<file path="src/rtl/aes_stream_cipher_if.sv">
// Valid/ready stream bundle for aes_stream_cipher: input beats towards the
// cipher and result beats back to the sink.
interface aes_stream_cipher_if #(
    parameter int DATA_BYTES = 1
);
    logic                    valid_in;
    logic                    ready_in;
    logic [8*DATA_BYTES-1:0] data_in;
    logic                    valid_out;
    logic                    ready_out;
    logic [8*DATA_BYTES-1:0] data_out;

    modport master (
        output valid_in, data_in, ready_out,
        input  ready_in, valid_out, data_out
    );

    modport slave (
        input  valid_in, data_in, ready_out,
        output ready_in, valid_out, data_out
    );
endinterface

</file>
<file path="src/rtl/aes_stream_cipher.sv">
// Byte-oriented keyed XOR/rotate stream cipher with a two-stage stallable
// pipeline; key and mode are captured per message by new_message.
module aes_stream_cipher #(
    parameter int DATA_BYTES = 1,
    parameter int KEY_BYTES  = 4
) (
    input  logic                   clk,
    input  logic                   reset,
    input  logic                   new_message,
    input  logic                   mode,
    input  logic [8*KEY_BYTES-1:0] key,
    aes_stream_cipher_if.slave     bus
);
    localparam int         DW           = 8 * DATA_BYTES;
    localparam int         KW           = 8 * KEY_BYTES;
    localparam logic [7:0] KEY_BYTES_B  = 8'(KEY_BYTES);
    localparam logic [7:0] DATA_BYTES_B = 8'(DATA_BYTES);

    logic [KW-1:0] key_r;
    logic          mode_r;
    logic [7:0]    idx_r;

    logic          s1_valid_r;
    logic [DW-1:0] s1_data_r;
    logic [DW-1:0] s1_ks_r;
    logic          s1_mode_r;
    logic          s2_valid_r;
    logic [DW-1:0] s2_data_r;

    logic          en_s;
    logic          accept_s;
    logic [KW-1:0] key_eff_s;
    logic          mode_eff_s;
    logic [7:0]    idx_base_s;
    logic [DW-1:0] ks_s;
    logic [DW-1:0] result_s;

    function automatic logic [7:0] key_byte(input logic [KW-1:0] k, input logic [7:0] sel);
        logic [7:0] b;
        b = 8'h00;
        for (int n = 0; n < KEY_BYTES; n++) begin
            b = (sel == 8'(n)) ? k[8*n +: 8] : b;
        end
        return b;
    endfunction

    function automatic logic [7:0] ks_byte(input logic [KW-1:0] k, input logic [7:0] i);
        return key_byte(k, i % KEY_BYTES_B) + i;
    endfunction

    function automatic logic [7:0] crypt_byte(input logic [7:0] d, input logic [7:0] ks, input logic m);
        logic [7:0] x;
        logic [7:0] y;
        if (m == 1'b0) begin
            x = d ^ ks;
            y = {x[4:0], x[7:5]};
        end else begin
            x = {d[2:0], d[7:3]};
            y = x ^ ks;
        end
        return y;
    endfunction

    // Handshake, effective message context and per-lane keystream/result.
    always_comb begin
        en_s       = !s2_valid_r || bus.ready_out;
        accept_s   = bus.valid_in && en_s;
        // A beat arriving with new_message already belongs to the new message.
        key_eff_s  = new_message ? key  : key_r;
        mode_eff_s = new_message ? mode : mode_r;
        idx_base_s = new_message ? 8'h00 : idx_r;
        ks_s       = {DW{1'b0}};
        result_s   = {DW{1'b0}};
        for (int j = 0; j < DATA_BYTES; j++) begin
            ks_s[8*j +: 8]     = ks_byte(key_eff_s, idx_base_s + 8'(j));
            result_s[8*j +: 8] = crypt_byte(s1_data_r[8*j +: 8], s1_ks_r[8*j +: 8], s1_mode_r);
        end
    end

    // Message context: key, mode and stream byte index.
    always_ff @(posedge clk or posedge reset) begin
        if (reset) begin
            key_r  <= {KW{1'b0}};
            mode_r <= 1'b0;
            idx_r  <= 8'h00;
        end else if (new_message) begin
            key_r  <= key;
            mode_r <= mode;
            idx_r  <= accept_s ? DATA_BYTES_B : 8'h00;
        end else if (accept_s) begin
            idx_r  <= idx_r + DATA_BYTES_B;
        end else begin
            idx_r  <= idx_r;
        end
    end

    // Two pipeline stages, both frozen while the sink holds off a result.
    always_ff @(posedge clk or posedge reset) begin
        if (reset) begin
            s1_valid_r <= 1'b0;
            s1_data_r  <= {DW{1'b0}};
            s1_ks_r    <= {DW{1'b0}};
            s1_mode_r  <= 1'b0;
            s2_valid_r <= 1'b0;
            s2_data_r  <= {DW{1'b0}};
        end else if (en_s) begin
            s1_valid_r <= accept_s;
            if (accept_s) begin
                s1_data_r <= bus.data_in;
                s1_ks_r   <= ks_s;
                s1_mode_r <= mode_eff_s;
            end else begin
                s1_data_r <= s1_data_r;
            end
            s2_valid_r <= s1_valid_r;
            if (s1_valid_r) begin
                s2_data_r <= result_s;
            end else begin
                s2_data_r <= s2_data_r;
            end
        end else begin
            s2_valid_r <= s2_valid_r;
        end
    end

    assign bus.ready_in  = en_s;
    assign bus.valid_out = s2_valid_r;
    assign bus.data_out  = s2_data_r;
endmodule

</file>
<file path="src/flat_wrapper.sv">
// flat-port wrapper written by rule: the top's interface ports become plain ports
module aes_stream_cipher_flat 
#(
    parameter int DATA_BYTES = 1,
    parameter int KEY_BYTES  = 4
)
  (clk, reset, new_message, mode, key, bus_valid_in, bus_data_in, bus_ready_out, bus_ready_in, bus_valid_out, bus_data_out);
  aes_stream_cipher_if #(.DATA_BYTES(DATA_BYTES)) bus_i ();
  input  logic clk;
  input  logic reset;
  input  logic new_message;
  input  logic mode;
  input  logic [8*KEY_BYTES-1:0] key;
  input wire logic [$bits(bus_i.valid_in)-1:0] bus_valid_in;
  input wire logic [$bits(bus_i.data_in)-1:0] bus_data_in;
  input wire logic [$bits(bus_i.ready_out)-1:0] bus_ready_out;
  output wire logic [$bits(bus_i.ready_in)-1:0] bus_ready_in;
  output wire logic [$bits(bus_i.valid_out)-1:0] bus_valid_out;
  output wire logic [$bits(bus_i.data_out)-1:0] bus_data_out;
  assign bus_i.valid_in = bus_valid_in;
  assign bus_i.data_in = bus_data_in;
  assign bus_i.ready_out = bus_ready_out;
  assign bus_ready_in = bus_i.ready_in;
  assign bus_valid_out = bus_i.valid_out;
  assign bus_data_out = bus_i.data_out;
  aes_stream_cipher #(.DATA_BYTES(DATA_BYTES), .KEY_BYTES(KEY_BYTES)) u_core (.clk(clk), .reset(reset), .new_message(new_message), .mode(mode), .key(key), .bus(bus_i));
endmodule
</file>
<file path="config.mk">
export PLATFORM = asap7
export DESIGN_NAME = aes_stream_cipher_flat
export DESIGN_NICKNAME = d
export VERILOG_FILES = /design/src/rtl/aes_stream_cipher_if.sv /design/src/rtl/aes_stream_cipher.sv /design/src/flat_wrapper.sv
export SDC_FILE = /design/constraint.sdc
export NUM_CORES = 1
export LEC_CHECK = 0
export BUFFER_PORTS_ARGS = -buffer_cell BUFx4_ASAP7_75t_R
export CAP_MARGIN = 20
export CORE_MARGIN = 1
export CORE_UTILIZATION = 40
export CORNER = BC
export DETAILED_ROUTE_END_ITERATION = 8
export PLACE_DENSITY = 0.59
export SLEW_MARGIN = 15
export SYNTH_ARGS = -nofsm -noshare
export SYNTH_HDL_FRONTEND = slang
export SYNTH_SLANG_ARGS = --single-unit
</file>
<file path="constraint.sdc">
# times in ps, capacitances in fF
create_clock -name clk -period 640 [get_ports clk]
set_input_delay 32 -clock clk [delete_from_list [all_inputs] [get_ports clk]]
set_output_delay 32 -clock clk [all_outputs]
set_load 5 [all_outputs]
</file>
==> results of run 1 <==
## critical path: stages, from the launching register on
cell         delay (ps)
DFFASRHQNx1          43
OR2x2                25
NAND2x1              67
OR3x1                50
OR3x1                32
OR3x1                27
XOR2x2               25
AND2x2               14
## power by group through the flow
stage / clock, W / sequential [W] / combinational, W
detailed placement: 0 / 0.000199 / 0.000185
global route: 0.000110 / 0.000198 / 0.000194
global placement: 0 / 0.000199 / 0.000184
floorplan: 0 / 0.000191 / 0.000157
finish: 0.000103 / 0.000196 / 0.000185
CTS: 0.000105 / 0.000196 / 0.000185
## per-layer routing
layer,routed length (um),global-route usage [%]
M2,416,15.1
M3,464,12.3
M4,51,2.23
M5,42,2.91
M6,0,0
M7,0,0
## state kept, by name, indices dropped and copies added (netlist names)
signal,cells
u_core.idx_r,8
u_core.bus.data_out,8
u_core.s1_valid_r,1
u_core.s1_data_r,8
u_core.bus.valid_out,1
u_core.key_r,32
u_core.s1_mode_r,1
u_core.s1_ks_r,8
u_core.mode_r,1
## logic make-up after synthesis
family | count (synthesis)
AND/OR/NAND/NOR | 125
AO/OA/AOI/OAI | 100
flip-flops | 68
buffers and inverters | 38
XOR/XNOR | 28
adder cells (fa/ha/maj) | 6
other | 1
## placed cells by master, fill, tap and decap left out, types with 2 or more instances in the layout
cell,count
MAJx2,5
BUFx8,2
INVx3,2
OA22x2,4
XNOR2x2,14
TIEHIx1,68
DFFASRHQNx1,68
NAND2x1,25
INVx1,16
AND2x2,10
OR3x1,10
XOR2x2,13
BUFx4,64
AOI21x1,6
OA211x2,5
BUFx2,9
NOR2x1,53
OAI21x1,6
AO32x1,2
OR4x1,2
AO21x1,50
OR2x2,11
AND3x1,9
INVx2,2
OA21x2,23
## layout make-up
cell class | count | area, sq um
inverters | 18 | 0.816
tie cells | 68 | 2.97
multi-input cells | 259 | 26.8
flip-flops and latches | 68 | 25.8
clock buffers | 11 | 1.27
well taps | 86 | 2.51
repair buffers | 64 | 6.27
fillers | 732 | 68.9
clock inverters | 2 | 0.146
## worst max-delay path by stage
stage	from	end	slack [ps]
floorplan	new_message	u_core.s1_ks_r[4]	353
global placement	new_message	u_core.s1_ks_r[7]	328
detailed placement	new_message	u_core.s1_ks_r[7]	325
CTS	u_core.bus.valid_out	u_core.idx_r[7]	336
global route	u_core.bus.valid_out	u_core.idx_r[7]	322
finish	u_core.bus.valid_out	u_core.idx_r[7]	332
## per-stage QoR
stage	utilization (%)	power (W)	area [sq um]
after floorplan	-	0.000348	58.0
after global placement	47.6	0.000382	64.5
after detailed placement	47.6	0.000384	64.5
after CTS	48.6	0.000486	65.9
after global routing	49.1	0.000501	66.5
final	49.1	0.000483	66.5
==> metrics.txt, run 1 <==
status complete, no violations; Post-Route WL 975 um; WP data required just under 700 ps; asr flop ratio synth 100%; Routability Congestion around 0.51; pin count of the biggest net entering global routing 69; type of origin of the critical path flop; min Tclk post-route just over 300 ps; FMAX 3.24 GHz; Syn Std Cell Area between 50 and 60 sq um; antenna viol nets, final 0; #FFs+latches synth between 60 and 70; drt via density between 6 and 7; largest family of logic cells by synthesized area simple AND/OR/NAND/NOR gates; first-pass GRT wire length between 1500 and 2000 um; unrepaired setup endpoints after global routing no; syn_area_per_cell roughly 0.15 sq um; DIE WIDTH 13.7 um; R2R Path End u_core.idx_r[7]; Synth Instances 366; hold path cells 2; switch share 34.1%; period utilization approximately 48%; Starting DRT DRC Count between 90 and 100; max-cap viol count 0; maximum root-to-sink buffer count 2; Clock power frac a little over a fifth; gr usage total 6.57%; compound-gate portion of the synthesized area about 18%; maximum vdd drop 1.70 mV; Synth Flop Type DFFASRHQNx1; synth cell count leaders DFFASRHQNx1 (68), NOR2x1 (53), AO21x1 (50); DRC 0; fraction of layout cells with a size suffix above 1 between 30% and 40%; HPWL after DPL 710 um; antenna cells 0; Via Count approximately 3500; Hold Crit Start key[21]; area share of fa/ha/maj cells after synthesis under 10%; Num CTS Buffers 9; Die Span Y between 10 and 15 um; simple logic cell fraction of the synthesized area approximately 20%; Clock transition at path regs ~16 ps; sequential fraction of the synthesis area 46.8%; Synth area leader DFFASRHQNx1; Sw Pwr between 0.00015 and 0.0002 W; IO Port Bufs 55; post-CTS sizing 0; WL per Instance around 1.7 um; post-CTS setup buffers 0; placed cells around 550; crit path DAT 340 ps; core area between 100 and 150 sq um; GRT Residual Overflow 0; Clk Tree Root Cell BUFx4; Least-Margin Pin Slew about 230 ps; Initial Util 40.7%; Min-Delay Endpoint u_core.key_r[21]; Flop pwr share 40.5%; crit end category flop; top cells by area, synth DFFASRHQNx1 (47%), NOR2x1 (8.4%), AO21x1 (7.9%); hold buffer count at CTS 0; reg2reg path depth 7; HP Class primary input to flop; fin cells between 500 and 600; area delta synth->final 20.7%; CTS tree done; Leakage between 30 and 40 nW; Reg2Reg Setup Slack about 330 ps; vias in the first global route 3308; RR Startpoint u_core.bus.valid_out; Worst Skew 2.46 ps; Slew headroom between 20% and 30%; Logic pwr share between 30% and 40%; xor-xnor portion of the synthesized cell area 8.17%; Pint approximately 0.00032 W; clock latency on the worst-skew pair roughly 46 ps; Slew Limit Fails 0; Place WS 325 ps; Final setup viols 0; # rows 43; nets ~540; pwr dens between 7000 and 8000 mW/mm^2; most frequent cell after synthesis DFFASRHQNx1; final worst setup slack 332 ps; Hold Violations, Final 0; minimum hold slack 2.04 ps; kind of critical path flop to flop; DIE AREA between 150 and 200 sq um; Synthesis Warnings 1; I/O pin total 56; Sink Count between 60 and 70; CTS H-tree lvls 3; Sum Neg Setup Slack 0 ps; crit path max fanout 29; Yosys cell types 36; top cell type's share of synthesized area a little under half; drt pass-1 iters 4
Note: power is estimated with default switching activity, not from simulation.
==> inputs of run 2 (changes only) <==
--- a/config.mk
+++ b/config.mk
@@ -5,13 +5,14 @@
 export SDC_FILE = /design/constraint.sdc
 export NUM_CORES = 1
 export LEC_CHECK = 0
+export ABC_AREA = 1
 export BUFFER_PORTS_ARGS = -buffer_cell BUFx4_ASAP7_75t_R
 export CAP_MARGIN = 20
 export CORE_MARGIN = 1
 export CORE_UTILIZATION = 40
 export CORNER = BC
 export DETAILED_ROUTE_END_ITERATION = 8
-export PLACE_DENSITY = 0.59
+export PLACE_DENSITY = 0.61
 export SLEW_MARGIN = 15
 export SYNTH_ARGS = -nofsm -noshare
 export SYNTH_HDL_FRONTEND = slang
==> constraint.sdc (replaced) <==
# times in ps, capacitances in fF
create_clock -name clk -period 275 [get_ports clk]
set_input_delay 13.75 -clock clk [delete_from_list [all_inputs] [get_ports clk]]
set_output_delay 13.75 -clock clk [all_outputs]
set_load 5 [all_outputs]
==> run 2 against run 1 <==
  * Wire length rose by 27%
  * Fmax rose by 17%
  * Sequential power rose by 130%
  * Area after synthesis rose by 18%
  * Power rose to 2.6 times the previous value
  * Clock skew rose by 0.30 ps
  * Sequential share of layout area fell by 7.8 points
  * Worst setup slack got worse by 320 ps
  * Clock-buffer cell count rose by 3
  * Critical path depth rose by 6
  * Register-to-register slack got worse by 320 ps
  * Worst hold slack improved by 1.6 ps
  * Critical path type unchanged
  * Largest cell class unchanged
  * Largest power group is now combinational cells
==> metrics.txt, run 2 <==
DIE WIDTH 14.7 um (+7.3%); Synth area leader DFFASRHQNx1; drt via density 5.96 (-1.5%); sequential fraction of the synthesis area 39.7% (-7.1 points); # rows 46 (+7.0%); Slew headroom 55.1% (+27 points); xor-xnor portion of the synthesized cell area 5.74% (-2.4 points); maximum root-to-sink buffer count 2 (unchanged); crit end category flop; GRT Residual Overflow 0 (unchanged); largest family of logic cells by synthesized area simple AND/OR/NAND/NOR gates; antenna cells 0 (unchanged); Worst Skew 2.76 ps (+0.299 ps); first-pass GRT wire length 2060 um (+29%); kind of critical path flop to flop; Routability Congestion 0.541 (+6.7%); Most flops, register u_core.key_r; area share of fa/ha/maj cells after synthesis 0.314% (-1.2 points); Filler Cells Inserted 845 (+15%); DIE AREA 217 sq um (+15%); maximum vdd drop 4.25 mV (+150%); antenna viol nets, final 0 (unchanged); Starting DRT DRC Count 66 (-30%); min Tclk post-route 263 ps (-45.1 ps); synth cell count leaders NOR2x1 (69), DFFASRHQNx1 (68), INVx1 (57); Leakage 42.2 nW (+27%); overall power 0.00125 W (+160%); IO Port Bufs 55 (unchanged); most frequent cells in the layout BUFx2 (89), NOR2x1 (69), DFFASRHQNx1 (68), TIEHIx1 (68), BUFx4 (64); type of origin of the critical path flop; most frequent cell after synthesis NOR2x1; gr usage total 7.48% (+0.91 points); Via Count 4648 (+33%); fin area 83.2 sq um (+25%); Sink Count 68 (unchanged); Synth Instances 471 (+29%); Sum Neg Setup Slack 0 ps (unchanged); crit path max fanout 16 (-45%); fraction of layout cells with a size suffix above 1 33.3% (-0.80 points); top cells by area, synth DFFASRHQNx1 (40%), NOR2x1 (9.3%), NAND2x1 (6.3%); syn_area_per_cell 0.138 sq um (-8.4%); Slew Limit Fails 0 (unchanged); area delta synth->final 28.0%; asr flop ratio synth 100% (unchanged); simple logic cell fraction of the synthesized area 26.9% (+6.5 points); dpl cell area 75.2 sq um (+17%); pin count of the biggest net entering global routing 39 (-43%); #FFs+latches synth 68 (unchanged); Syn Std Cell Area 65.0 sq um (+18%); HP Class primary input to asynchronous set/reset pin; Num CTS Buffers 9 (unchanged); WP data required 307 ps (-365 ps); crit path DAT 295 ps (-45 ps); Clk Tree Root Cell BUFx4; top cell type's share of synthesized area 39.7% (-7.1 points); CTS tree done; Synthesis Warnings 1 (unchanged); vias in the first global route 4461 (+35%); max-cap viol count 0 (unchanged); unrepaired setup endpoints after global routing no; I/O pin total 56 (unchanged); DRC 0 (unchanged); WL per Instance 1.59 um (-5.9%); Initial Util 41.2% (+0.53 points); FMAX 3.80 GHz (+17%); core area 158 sq um (+16%); fin cells 780 (+35%); Clock transition at path regs 16 ps (about the same); Least-Margin Pin Slew 144 ps (-87.7 ps); placed cells 678 (+22%); Die Span Y 14.7 um (+7.3%); Yosys cell types 32 (-11%); max FFs per register 32 (unchanged); Final setup viols 0 (unchanged); period utilization 95.7% (+48 points); leading cell type in the layout, fill and taps excluded BUFx2; Hold Violations, Final 0 (unchanged); Synth Flop Type DFFASRHQNx1; compound-gate portion of the synthesized area 18.6% (+0.14 points); nets 731 (+37%); HPWL after DPL 937 um (+32%); minimum hold slack 3.61 ps (+1.57 ps); CTS H-tree lvls 3 (unchanged); Post-Route WL 1240 um (+27%); drt pass-1 iters 4 (unchanged); pwr dens 15000 mW/mm^2 (+110%); clock latency on the worst-skew pair 47 ps (about the same); status complete, no violations
==> run 2: repair_timing <==
| item | in CTS | in global routing |
|---|---|---|
| setup endpoints to repair | 0 | 1 |
| hold endpoints to repair | 77 | 1 |
| resized for setup | 0 | 1 |
| hold buffers | 85 | 1 |
| setup buffers | 0 | 1 |
==> run 2: final cells by class <==
cell class                      count  area [sq um]  area share [%]
Clock buffer                       14          1.49            1.79
Clock inverter                      1        0.0875           0.105
Inverter                           66          3.06            3.68
Multi-Input combinational cell    314          33.5            40.2
Sequential cell                    68          25.8            31.0
Tap cell                           92          2.68            3.23
Tie cell                           68          2.97            3.58
Timing Repair Buffer              157          13.6            16.4
==> run 2: cells by family after synthesis <==
logic type,count (synthesis)
xor+xnor,23
other cells,1
buf+inv,88
fa+ha+maj,1
flops,68
compound gates,112
simple gates,178
==> run 2: final timing paths <==
path	from	to	slack, ps	cells past startpoint
worst min-delay path	reset	u_core.key_r[9]	4	3
worst max-delay path	u_core.idx_r[0]	u_core.s1_ks_r[6]	12	13
worst max register to register	u_core.idx_r[0]	u_core.s1_ks_r[6]	12	13
min in group clk	bus_ready_out	u_core.s1_valid_r	4	4
worst min register to register	u_core.s1_valid_r	u_core.bus.valid_out	38	1
max in group asynchronous	reset	u_core.bus.data_out[0]	204	4
==> run 2: worst max-delay path, stage by stage, from the launching register on <==
cell and delay [ps]:
DFFASRHQNx1 44, BUFx6f 21, INVx3 13, OR4x1 27, NAND2x1 15, OAI21x1 12, INVx1 13, FAx1 19
INVx1 13, OAI21x1 13, OAI21x1 16, AOI21x1 11, XOR2x1 19, OAI21x1 10
==> run 2: metal layers <==
| layer | vias up | global-route usage (%) | routed length (um) | share of wire (%) |
|---|---|---|---|---|
| M4 | 45 | 1.96 | 66 | 5.3 |
| M6 | 0 | 0 | 0 | 0 |
| M7 | - | 0 | 0 | 0 |
| M1 | 1859 | - | - | - |
| M3 | 156 | 14.7 | 608 | 49 |
| M2 | 2588 | 17.2 | 524 | 42 |
| M5 | 0 | 2.68 | 42 | 3.4 |
==> run 2: power breakdown <==
group          leakage (nW)  total, W  switching, W  internal, W
clock network          1.19  0.000256      0.000129     0.000126
registers              7.80  0.000444     0.0000590     0.000385
logic                  33.2  0.000549      0.000288     0.000261
==> run 2: through the flow <==
| step | util [%] | setup slack [ps] |
|---|---|---|
| finish | 52.8 | 11.8 |
| global route | 52.8 | 3.03 |
| CTS | 52.6 | 2.53 |
| detailed placement | 47.7 | 5.28 |
| global placement | 47.7 | 10.8 |
| floorplan | - | 14.4 |
==> inputs of run 3 (changes only) <==
--- a/config.mk
+++ b/config.mk
@@ -5,14 +5,13 @@
 export SDC_FILE = /design/constraint.sdc
 export NUM_CORES = 1
 export LEC_CHECK = 0
-export ABC_AREA = 1
 export BUFFER_PORTS_ARGS = -buffer_cell BUFx4_ASAP7_75t_R
 export CAP_MARGIN = 20
 export CORE_MARGIN = 1
 export CORE_UTILIZATION = 40
 export CORNER = BC
 export DETAILED_ROUTE_END_ITERATION = 8
-export PLACE_DENSITY = 0.61
+export PLACE_DENSITY = 0.62
 export SLEW_MARGIN = 15
 export SYNTH_ARGS = -nofsm -noshare
 export SYNTH_HDL_FRONTEND = slang
==> run 3 against run 2 <==
  * Die area decreased by 13%
  * Wire length decreased by 18%
  * Highest routed layer unchanged
  * Clock skew increased by 0.18 ps
  * Critical path type unchanged
  * Sequential power increased by 0.9%
  * Critical path depth decreased by 4
==> metrics.txt, run 3 (synthesis gave the netlist of run 1 again) <==
# rows 43 (-6.5%); vias in the first global route 3876 (-13%); leading cell type in the layout, fill and taps excluded BUFx2; pin count of the biggest net entering global routing 36 (-7.7%); core area 135 sq um (-14%); switch share 33.1% (-5.0 points); Clock transition at path regs 16 ps (about the same); Sink Count 68 (unchanged); reg2reg path depth 9 (-4); FMAX 3.90 GHz (+2.7%); Post-Route WL 1020 um (-18%); antenna cells 0 (unchanged); min Tclk post-route 256 ps (-7.01 ps); fraction of layout cells with a size suffix above 1 44.4% (+11 points); most frequent cells in the layout BUFx2 (86), DFFASRHQNx1 (68), TIEHIx1 (68), BUFx4 (64), NOR2x1 (53); R2R Path End u_core.s1_ks_r[7]; Min-Delay Endpoint u_core.key_r[7]; Routability Congestion 0.544 (+0.61%); Sw Pwr 0.000402 W (-16%); Buf/Inv on CP 1 (-3); status complete, no violations; hold path cells 2; first-pass GRT wire length 1710 um (-17%); WL per Instance 1.52 um (-4.3%); period utilization 93.2% (-2.6 points); maximum vdd drop 4.52 mV (+6.4%); crit path DAT 290 ps (-5 ps); Least-Margin Pin Slew 118 ps (-26.2 ps); DIE WIDTH 13.7 um (-6.8%); drt pass-1 iters 3 (-1); type of origin of the critical path flop; Final setup viols 0 (unchanged); Worst Skew 2.95 ps (+0.184 ps); area delta synth->final 33.8%; M2 Routed Length 416 um (-21%); crit end category flop; DRC 0 (unchanged); Die Span Y 13.7 um (-6.8%); M3 wire length 497 um (-18%); Hold Crit Start new_message; CTS tree done; family with the most delay on the worst path simple AND/OR/NAND/NOR gates; placed cells 564 (-17%); Clock power frac 24.3% (+3.8 points); pwr dens 16400 mW/mm^2 (+9.6%); HP Class primary input to flop; I/O pin total 56 (unchanged); DIE AREA 189 sq um (-13%); drt via density 5.91 (-0.82%); Crit path largest cell delay 63 ps (+19 ps); post-CTS sizing 0 (unchanged); WL M4 55 um (-17%); clock latency on the worst-skew pair 47 ps (about the same); Flop pwr share 37.0% (+1.4 points); Initial Util 40.7% (-0.53 points); Slew Limit Fails 0 (unchanged); Leakage 38.1 nW (-9.6%); Sum Neg Setup Slack 0 ps (unchanged); nets 624 (-15%); Pint 0.000811 W (+4.9%); maximum root-to-sink buffer count 2 (unchanged); Hold Violations, Final 0 (unchanged); Num CTS Buffers 9 (unchanged); kind of critical path flop to flop; Filler Cells Inserted 734 (-13%); Most flops, register u_core.key_r; GRT Residual Overflow 0 (unchanged); Seq. cell area 25.8 sq um (unchanged); multi-input combinational cell area 26.8 sq um (-20%); overall power 0.00121 W (-2.9%); crit path max fanout 8 (-8); max-cap viol count 0 (unchanged); unrepaired setup endpoints after global routing no; HPWL after DPL 740 um (-21%); antenna viol nets, final 0 (unchanged); RR Startpoint u_core.idx_r[1]; IO Port Bufs 55 (unchanged); Slowest-stage cell, CP DFFASRHQNx1; Logic pwr share 38.7% (-5.3 points); max FFs per register 32 (unchanged); Starting DRT DRC Count 75 (+14%); Clk Tree Root Cell BUFx4; fin cells 667 (-14%); CTS H-tree lvls 3 (unchanged); Via Count 3942 (-15%); Reg2Reg Setup Slack 19 ps (+7 ps); WP data required 309 ps (+2 ps); Slew headroom 63.3% (+8.2 points); gr usage total 6.96% (-0.52 points); cell chain of the critical path BUFx3 -> NAND2x1 -> OA22x2 -> AND4x2 -> NOR3x1 -> OR4x1 -> OA21x2 -> NAND3x1 -> OA211x2
[run 3: cell count changes in the layout (fill, tap and decap cells not counted), moves of 9 or more]
cell	before	now
NOR2x1	69	53
OR3x1	0	10
XNOR2x2	1	14
NAND2x1	47	25
OA21x2	4	23
AO21x1	41	50
INVx1	56	16
OAI21x1	33	6
AOI21x1	24	6
[run 3: how the worst max path moves through the flow]
stage,start,to,slack (ps),depth (start not counted)
floorplan,u_core.idx_r[1],u_core.s1_ks_r[4],5,9
global placement,u_core.idx_r[1],u_core.s1_ks_r[7],16,8
detailed placement,u_core.idx_r[1],u_core.s1_ks_r[7],13,8
CTS,u_core.idx_r[1],u_core.s1_ks_r[7],10,8
global route,u_core.idx_r[1],u_core.s1_ks_r[7],10,9
finish,u_core.idx_r[1],u_core.s1_ks_r[7],19,9
[run 3: worst register-to-register path: stages (launching register included)]
cell         delay [ps]
DFFASRHQNx1          63
BUFx3                24
NAND2x1              10
OA22x2               18
AND4x2               30
NOR3x1               17
OR4x1                28
OA21x2               22
NAND3x1              12
OA211x2              21
[run 3: layer usage]
layer  part of all wire, %  GRT usage, %
M2                      41          15.4
M3                      49          13.4
M4                     5.4          2.23
M5                     4.5          3.28
M6                       0             0
M7                       0             0
[run 3: layout make-up]
type                            count  share of cell area (%)
Tie cell                           68                    4.03
Tap cell                           86                    3.40
Multi-Input combinational cell    259                    36.3
Clock inverter                      2                   0.237
Clock buffer                       13                    2.29
Inverter                           18                    1.11
Timing Repair Buffer              153                    17.6
Sequential cell                    68                    35.0
[run 3: per-stage QoR]
stage	util, %	area, sq um	setup WS [ps]	hold slack (ps)
floorplan	-	58.0	5.11	16.0
global placement	48.3	65.4	16.3	33.1
detailed placement	48.3	65.4	13.1	33.3
CTS	54.2	73.5	9.89	1.22
global route	54.4	73.7	10.5	2.22
finish	54.4	73.7	18.8	3.47
[run 3: repair_timing]
| action | in CTS | in global routing |
|---|---|---|
| setup endpoints to repair | 0 | 1 |
| setup buffers | 0 | 3 |
| hold buffers | 85 | 0 |
| hold endpoints to repair | 78 | 0 |
[run 3: power groups by stage]
stage	sequential [W]	clock (W)	combinational (W)
2_1_floorplan	0.000445	0	0.000365
3_3_place_gp	0.000456	0	0.000438
3_5_place_dp	0.000458	0	0.000441
4_1_cts	0.000450	0.000300	0.000468
5_1_grt	0.000453	0.000312	0.000490
6_report	0.000448	0.000294	0.000470
